$ cat src/rtl/ifu_pkg.sv
// Shared widths, reset PC and the fetch buffer entry type for the instruction fetch unit.
package ifu_pkg;

  localparam int                  IFU_ADDR_W   = 8;
  localparam int                  IFU_DATA_W   = 32;
  localparam logic [IFU_ADDR_W-1:0] IFU_RESET_PC = 8'h00;

  typedef struct packed {
    logic [IFU_ADDR_W-1:0] pc;
    logic [IFU_DATA_W-1:0] instr;
  } fetch_entry_t;

endpackage

$ cat src/rtl/fetch_skid_fifo.sv
// Two-entry FIFO of fetch entries absorbing the ROM read latency; flush beats push and pop.
module fetch_skid_fifo
  import ifu_pkg::*;
(
  input  logic         clk,
  input  logic         reset,
  input  logic         push,
  input  fetch_entry_t push_data,
  input  logic         pop,
  input  logic         flush,
  output logic [1:0]   count,
  output fetch_entry_t head
);

  fetch_entry_t mem [2];
  logic         rd_ptr;
  logic         wr_ptr;
  logic         do_push;
  logic         do_pop;

  assign do_push = push && !flush;
  assign do_pop  = pop && !flush && (count != 2'd0);

  // NOTE: storage is reset too, so the head reads as zero out of reset; two
  // entries make this cheap, but larger memories should stay un-reset.
  // NOTE: state registers use non-blocking assignments only, so every flop
  // samples pre-edge values regardless of statement order.
  always_ff @(posedge clk or posedge reset) begin
    if (reset) begin
      mem[0] <= '0;
      mem[1] <= '0;
      rd_ptr <= 1'b0;
      wr_ptr <= 1'b0;
      count  <= 2'd0;
    end else if (flush) begin
      rd_ptr <= 1'b0;
      wr_ptr <= 1'b0;
      count  <= 2'd0;
    end else begin
      if (do_push) begin
        mem[wr_ptr] <= push_data;
        wr_ptr      <= ~wr_ptr;
      end
      if (do_pop) rd_ptr <= ~rd_ptr;
      count <= count + {1'b0, do_push} - {1'b0, do_pop};
    end
  end

  assign head = mem[rd_ptr];

  // Upstream credit accounting must never let a push land on a full buffer.
  no_overflow: assert property (@(posedge clk) disable iff (reset)
    !(do_push && !do_pop && count == 2'd2));

endmodule

$ cat src/rtl/instr_fetch_unit.sv
// Instruction fetch: owns the PC, issues pROM reads and hands {pc, instr} to decode.
module instr_fetch_unit
  import ifu_pkg::*;
#(
  parameter int                ADDR_W   = IFU_ADDR_W,
  parameter int                DATA_W   = IFU_DATA_W,
  parameter logic [ADDR_W-1:0] RESET_PC = IFU_RESET_PC
) (
  input  logic              clk,
  input  logic              reset,
  input  logic              run,
  input  logic              redirect_valid,
  input  logic [ADDR_W-1:0] redirect_pc,
  output logic [ADDR_W-1:0] rom_ad,
  output logic              rom_ce,
  output logic              rom_oce,
  output logic              rom_reset,
  input  logic [DATA_W-1:0] rom_dout,
  output logic              instr_valid,
  output logic [DATA_W-1:0] instr,
  output logic [ADDR_W-1:0] instr_pc,
  input  logic              instr_ready
);

  logic [ADDR_W-1:0] pc_q;
  logic              inflight_q;
  logic [ADDR_W-1:0] inflight_pc_q;
  logic [1:0]        count;
  logic [2:0]        credit_used;
  logic              issue;
  fetch_entry_t      head;
  fetch_entry_t      resp_entry;

  // Credit counts only registered state; a pop this cycle frees a slot next cycle.
  assign credit_used = {1'b0, count} + {2'b0, inflight_q};
  assign issue       = !reset && run && !redirect_valid && (credit_used < 3'd2);

  always_ff @(posedge clk or posedge reset) begin
    if (reset) begin
      pc_q          <= RESET_PC;
      inflight_q    <= 1'b0;
      inflight_pc_q <= RESET_PC;
    end else if (redirect_valid) begin
      pc_q       <= redirect_pc;
      inflight_q <= 1'b0;
    end else begin
      inflight_q <= issue;
      if (issue) begin
        inflight_pc_q <= pc_q;
        pc_q          <= pc_q + 1'b1;
      end
    end
  end

  assign resp_entry = '{pc: inflight_pc_q, instr: rom_dout};

  fetch_skid_fifo u_fifo (
    .clk       (clk),
    .reset     (reset),
    .push      (inflight_q && !redirect_valid),
    .push_data (resp_entry),
    .pop       (instr_valid && instr_ready && !redirect_valid),
    .flush     (redirect_valid),
    .count     (count),
    .head      (head)
  );

  assign rom_ad      = pc_q;
  assign rom_ce      = issue;
  assign rom_oce     = 1'b1;
  assign rom_reset   = reset;
  assign instr_valid = (count != 2'd0);
  assign instr       = head.instr;
  assign instr_pc    = head.pc;

endmodule

$ cat config.mk
export PLATFORM = asap7
export DESIGN_NAME = instr_fetch_unit
export DESIGN_NICKNAME = d
export VERILOG_FILES = /design/src/rtl/ifu_pkg.sv /design/src/rtl/fetch_skid_fifo.sv /design/src/rtl/instr_fetch_unit.sv
export SDC_FILE = /design/constraint.sdc
export NUM_CORES = 1
export LEC_CHECK = 0
export BUFFER_PORTS_ARGS = -buffer_cell BUFx2_ASAP7_75t_R
export CAP_MARGIN = 25
export CELL_PAD_IN_SITES_DETAIL_PLACEMENT = 0
export CELL_PAD_IN_SITES_GLOBAL_PLACEMENT = 1
export CORE_MARGIN = 1
export CORE_UTILIZATION = 35
export CORNER = WC
export DETAILED_ROUTE_END_ITERATION = 16
export PLACE_DENSITY_LB_ADDON = 0.1
export RECOVER_POWER = 100
export SYNTH_ARGS = -nofsm -noshare
export SYNTH_HDL_FRONTEND = slang
export SYNTH_SLANG_ARGS = --single-unit
$ cat constraint.sdc
# times in ps, capacitances in fF
create_clock -name clk -period 560 [get_ports clk]
set_input_delay 56 -clock clk [delete_from_list [all_inputs] [get_ports clk]]
set_output_delay 56 -clock clk [all_outputs]
set_load 1 [all_outputs]
==> flow_summary.toml, run 1 <==
[pwr]
seqPwrFrac = 0.483
powerDensity_nw_per_um2 = 4810
p_switching_mw = 0.131
peakVddDrop_mv = 1.19
power_frac_clock = 0.205
p_sw_frac = 0.302
intPower_mw = 0.301
power_leakage_nw = 835
comb_power_share = 0.312

[synthesis]
synth_area_leaders = "DFFASRHQNx1 52%, OA21x2 17%, NAND2x1 11%"
ys_async_sr_fraction = 1.00
ys_types = 27
synth_top_area_share = 0.522
synthesis.area_per_instance_um2 = 0.147
synthXorXnorAreaFrac = 0.00437
syn-cell-area_um2 = 73.4
yosys.area_share.simple = 0.192
synth_commonest_cells = "122 x OA21x2, 101 x DFFASRHQNx1, 92 x NAND2x1"
ys_seq_area_frac = 0.522
yosys.area.top_type = "DFFASRHQNx1"
synth_compound_gate_area_share = 0.211
synthFlopType = "DFFASRHQNx1"
synth_comb_area_leader = "compound AO/OA/AOI/OAI gates"
yosysWarnings = 1
synth_fa_ha_area_frac = 0
synth_seq_cells = 101
synth.most_common_cell = "OA21x2"
synthCells = 499

[cells_and_area]
n_antenna_cell = 0
area_growth_pct = 22.7
final_nets = 762
drive_gt1_frac = 0.464
fin_cells = 828

[floorplanning]
ios = 97
rows = 53
die_w_um = 16.5
initial_core_util = 0.356
die_h_um = 16.5
dieArea_um2 = 272
fp.coreArea_um2 = 206

[global_route]
grt_pass1_vias = 5016
gr-usage-m4 = 0.0234
busiest_layer = "M2"
track_usage = 0.0707
grt_max_degree = 67
grt_pass1_wl_um = 2440
overflow = 0
gr-usage-m3 = 0.140
use_m2 = 0.165

[clock_tree]
cts_root_buffer = "BUFx4"
cts_tree = "built"
cts_buffers = 9
cts_resized = 0
cts.sinks = 101
cts.htree.levels = 3
clk_pin_slew_ps = 43
ctsLongestPathBuffers = 2
clock_latency_ps = 95

[drt]
first_pass_iters = 2
first_iter_violations = 100
drcViolationCount = 0
vias = 5051
wirelength_um = 1520
routedWlPerCell_um = 1.83
vias_per_cell = 6.10
drtAntennaViolNets = 0

[timing]
period_share = 0.923
slew_violations = 0
final.setup.worst_slack_ps = 42.9
setup_violations = 0
final_hold_viol_count = 0
skew_ps = 6.32
tightest_slew_ps = 318
period_needed_ps = 517
fmax_mhz = 1930
rsz0062_at_grt = "no"
slew_headroom = 0.00653
finalSetupTns_ps = 0

[hold_path]
min_path_type = "input port to register"

[worst_setup_path]
crit_arrival_ps = 461
startpoint_type = "register"
endpoint_kind = "output port"
critPathMaxFanout = 52
critical_path_class = "register to output port"
cp.required_ps = 504

[place]
io_buffers = 95
gp_congestion = 0.519
dpl.cell_count = 776
dp_hpwl_um = 972
preCtsSetupSlack_ps = 131

[flow_run]
maxCapViolCount = 0

[outcome]
status = "finished clean"
kinds of logic after synthesis:
group / Yosys count
xor gates and xnor gates: 2
DFF: 101
other: 1
AOI/OAI and AO/OA: 148
and+or+nand+nor: 160
buffers and inverters: 87
state kept, by name (all words and copies together) (netlist names):
signal         flops
u_fifo.rd_ptr      1
rom_ad             8
inflight_pc_q      8
u_fifo.count       2
inflight_q         1
u_fifo.mem        80
u_fifo.wr_ptr      1
power groups by stage:
stage	clock [mW]	sequential, mW	combinational [mW]
after floorplan	0	0.212	0.101
after global placement	0	0.214	0.132
after detailed placement	0	0.214	0.133
after CTS	0.0921	0.209	0.137
after global routing	0.0964	0.212	0.144
final	0.0888	0.209	0.135
path summary, 6_finish.rpt:
path                                       startpoint  cells past startpoint                          to  slack (ps)
setup / recovery            u_fifo.rd_ptr$_DFFE_PP0P_                      4                    instr[8]          43
hold / removal                         redirect_pc[4]                      3       rom_ad[4]$_DFFE_PP0P_           8
setup reg to reg                 inflight_q$_DFF_PP0_                      4  u_fifo.mem[16]$_DFFE_PP0P_          64
hold reg to reg            u_fifo.mem[77]$_DFFE_PP0P_                      1  u_fifo.mem[77]$_DFFE_PP0P_          84
max in group asynchronous                       reset                      3  u_fifo.mem[26]$_DFFE_PP0P_         305
min in group asynchronous                       reset                      2       rom_ad[7]$_DFFE_PP0P_          11
per-stage QoR:
| stage | utilization | total power [mW] | instance area [µm²] | hold WS, ps |
|---|---|---|---|---|
| CTS | 0.437 | 0.439 | 90.2 | 2.71 |
| finish | 0.437 | 0.433 | 90.1 | 8.20 |
| global route | 0.437 | 0.452 | 90.1 | 0.860 |
| floorplan | - | 0.313 | 77.8 | 70.8 |
| detailed placement | 0.417 | 0.347 | 86.0 | 85.6 |
| global placement | 0.417 | 0.345 | 86.0 | 84.8 |
critical path, stage by stage (launching register included):
cell and delay (ps):
DFFASRHQNx1 159, BUFx6f 89, NAND2x1 41, OA21x2 38
BUFx2 28
metal layers:
metal	vias to the layer above	wire (µm)
M7	-	0
M6	0	0
M5	0	49
M4	55	111
M3	201	705
M2	2865	652
M1	1930	-
cell type report:
class,instances,area [µm²]
fill,1111,116
sequential,101,38.3
multi-input combinational,310,29.9
timing repair buffer,138,10.2
tie,102,4.46
tap,106,3.09
inverter,55,2.60
clock buffer,13,1.34
clock inverter,3,0.233
placed cells by master, fill, tap and decap left out, drive strengths merged:
cell and n:
AND2 15, AND3 3, AND4 1, AO21 5, AO221 4, AO32 3, AOI21 10, BUF 151
DFFASRHQN 101, INV 58, NAND2 92, NOR2 5, OA21 122, OA211 4, OR2 34, OR3 8
OR4 1, OR5 1, TIEHI 102, XNOR2 1, XOR2 1
what timing repair did:
action / 4_1_cts / 5_1_grt
setup buffers: 0 / 0
endpoints found under the hold margin: 36 / 0
hold buffers: 36 / 0
Note: power is estimated with default switching activity, not from simulation.
==> run 2: changes to the inputs <==
--- a/config.mk
+++ b/config.mk
@@ -9,7 +9,8 @@
 export CAP_MARGIN = 25
 export CELL_PAD_IN_SITES_DETAIL_PLACEMENT = 0
 export CELL_PAD_IN_SITES_GLOBAL_PLACEMENT = 1
-export CORE_MARGIN = 1
+export CORE_ASPECT_RATIO = 0.5
+export CORE_MARGIN = 1.5
 export CORE_UTILIZATION = 35
 export CORNER = WC
 export DETAILED_ROUTE_END_ITERATION = 16
==> run 2 against run 1 <==
  * The run now ends with capacitance limit, slew limit unresolved
  * Clock skew increased by 0.53 ps
  * Flip-flop and latch count did not move
  * Critical path depth stayed put
  * Routed wire length shrank 0.33%
  * Via count unchanged
  * Combinational power about the same
  * Largest power group unchanged
==> flow_summary.toml, run 2 (synthesis results as in run 1) <==
[outcome]
status = "finished, violations left"
failed_checks = "capacitance limit, slew limit"

[cells_and_area]
final_common_cell = "BUFx2"
n_antenna_cell = 0
regMostFlops = "u_fifo.mem"
area_growth_pct = 22.0
multi_input_area_um2 = 29.9
n_fill_cell = 1164
largest_register_ffs = 80
seq_area_um2 = 38.3
final_nets = 766
drive_gt1_frac = 0.466
fin_area_um2 = 89.5
layout_common_cells = "139 x BUFx2, 122 x OA21x2, 102 x TIEHIx1"

[timing]
period_share = 0.912
skew_ps = 6.86
tightest_slew_ps = 760
rsz0062_at_grt = "no"
setup_violations = 0
period_needed_ps = 511
final_hold_viol_count = 0
hold_ws_ps = 8.46
finalSetupTns_ps = 0
slew_violations = 128
fmax_mhz = 1960
slew_headroom = -1.37

[global_route]
grt_pass1_wl_um = 2410
grt_max_degree = 73
track_usage = 0.0597
overflow = 0
grt_pass1_vias = 4788

[clock_tree]
cts.sinks = 101
clk_pin_slew_ps = 41
ctsLongestPathBuffers = 2
cts_tree = "built"
clock_latency_ps = 97
cts_resized = 0
cts_root_buffer = "BUFx4"
cts_buffers = 9
cts.htree.levels = 3
cts_setup_buffers = 0

[worst_setup_path]
startpoint_type = "register"
crit_arrival_ps = 455
crit_start = "inflight_q$_DFF_PP0_"
critical_path_class = "register to output port"
crit_end = "rom_ce"
critPathMaxFanout = 18
endpoint_kind = "output port"
cp.required_ps = 504
r2r_start = "inflight_q$_DFF_PP0_"
r2r-end = "u_fifo.mem[11]$_DFFE_PP0P_"
rr_worst_depth = 4
worst-r2r-setup-slack_ps = 65

[flow_run]
maxCapViolCount = 1

[pwr]
power_leakage_nw = 839
peakVddDrop_mv = 1.42
powerDensity_nw_per_um2 = 4900

[floorplanning]
die_w_um = 23.5
fp.coreArea_um2 = 204
ios = 97
initial_core_util = 0.360
die_h_um = 13.2
dieArea_um2 = 311
rows = 37

[drt]
drtAntennaViolNets = 0
first_pass_iters = 4
first_iter_violations = 98
wirelength_um = 1510
vias = 5051
drcViolationCount = 0
vias_per_cell = 6.31
routedWlPerCell_um = 1.89

[hold_path]
min_path_type = "input port to register"

[place]
io_buffers = 95
placed_cell_area_um2 = 85.1
dp_hpwl_um = 1000
gp_congestion = 0.512
==> run 2: metal layers <==
metal  wire length, µm  part of all wire  vias up  track usage
M5                  53             0.035        0       0.0153
M1                   -                 -     1938            -
M2                 669              0.44     2840        0.141
M7                   0                 0        -            0
M6                   0                 0        0            0
M4                  93             0.061       70       0.0239
M3                 697              0.46      203        0.113
==> run 2: layout make-up <==
cell class	instances	area share
Timing Repair Buffer	142	0.117
Tie cell	102	0.0498
Clock inverter	3	0.00244
Multi-Input combinational cell	310	0.334
Inverter	55	0.0285
Tap cell	74	0.0241
Clock buffer	13	0.0169
Sequential cell	101	0.428
==> run 2: metrics by stage <==
step,std cells,utilization,power (mW),setup slack (ps)
after floorplan,600,-,0.313,30.3
after CTS,797,0.439,0.443,41.9
after global placement,745,0.417,0.346,135
after detailed placement,745,0.417,0.347,132
final,800,0.439,0.438,49.0
after global routing,800,0.439,0.458,10.0
==> run 2: worst min-delay path by stage <==
stage                                     startpoint                         end  slack (ps)  cells past startpoint
final                                    instr_ready   u_fifo.rd_ptr$_DFFE_PP0P_           8                      3
after CTS                                      reset  u_fifo.mem[64]$_DFFE_PP0P_           2                      2
after detailed placement  u_fifo.mem[78]$_DFFE_PP0P_  u_fifo.mem[78]$_DFFE_PP0P_          86                      1
after global placement    u_fifo.mem[72]$_DFFE_PP0P_  u_fifo.mem[72]$_DFFE_PP0P_          85                      1
after global routing                  redirect_pc[3]       rom_ad[3]$_DFFE_PP0P_           3                      3
after floorplan                          rom_dout[0]  u_fifo.mem[40]$_DFFE_PP0P_          71                      1
==> run 2: critical path, cell delays in order, from the launching register on <==
cell and delay, ps:
DFFASRHQNx1 120, NOR2x1 38, OR4x2 135, INVx11 28, BUFx2 36
==> run 2: what timing repair did <==
| action | 4_1_cts | 5_1_grt |
|---|---|---|
| endpoints found under the hold margin | 36 | 9 |
| endpoints found under the setup margin | 0 | 0 |
| hold buffers | 36 | 3 |
==> run 2: power breakdown <==
| part | internal [mW] | total (mW) | switching (mW) |
|---|---|---|---|
| clock | 0.0399 | 0.0936 | 0.0537 |
| sequential | 0.188 | 0.209 | 0.0211 |
| combinational | 0.0797 | 0.135 | 0.0551 |
| total | 0.308 | 0.438 | 0.130 |
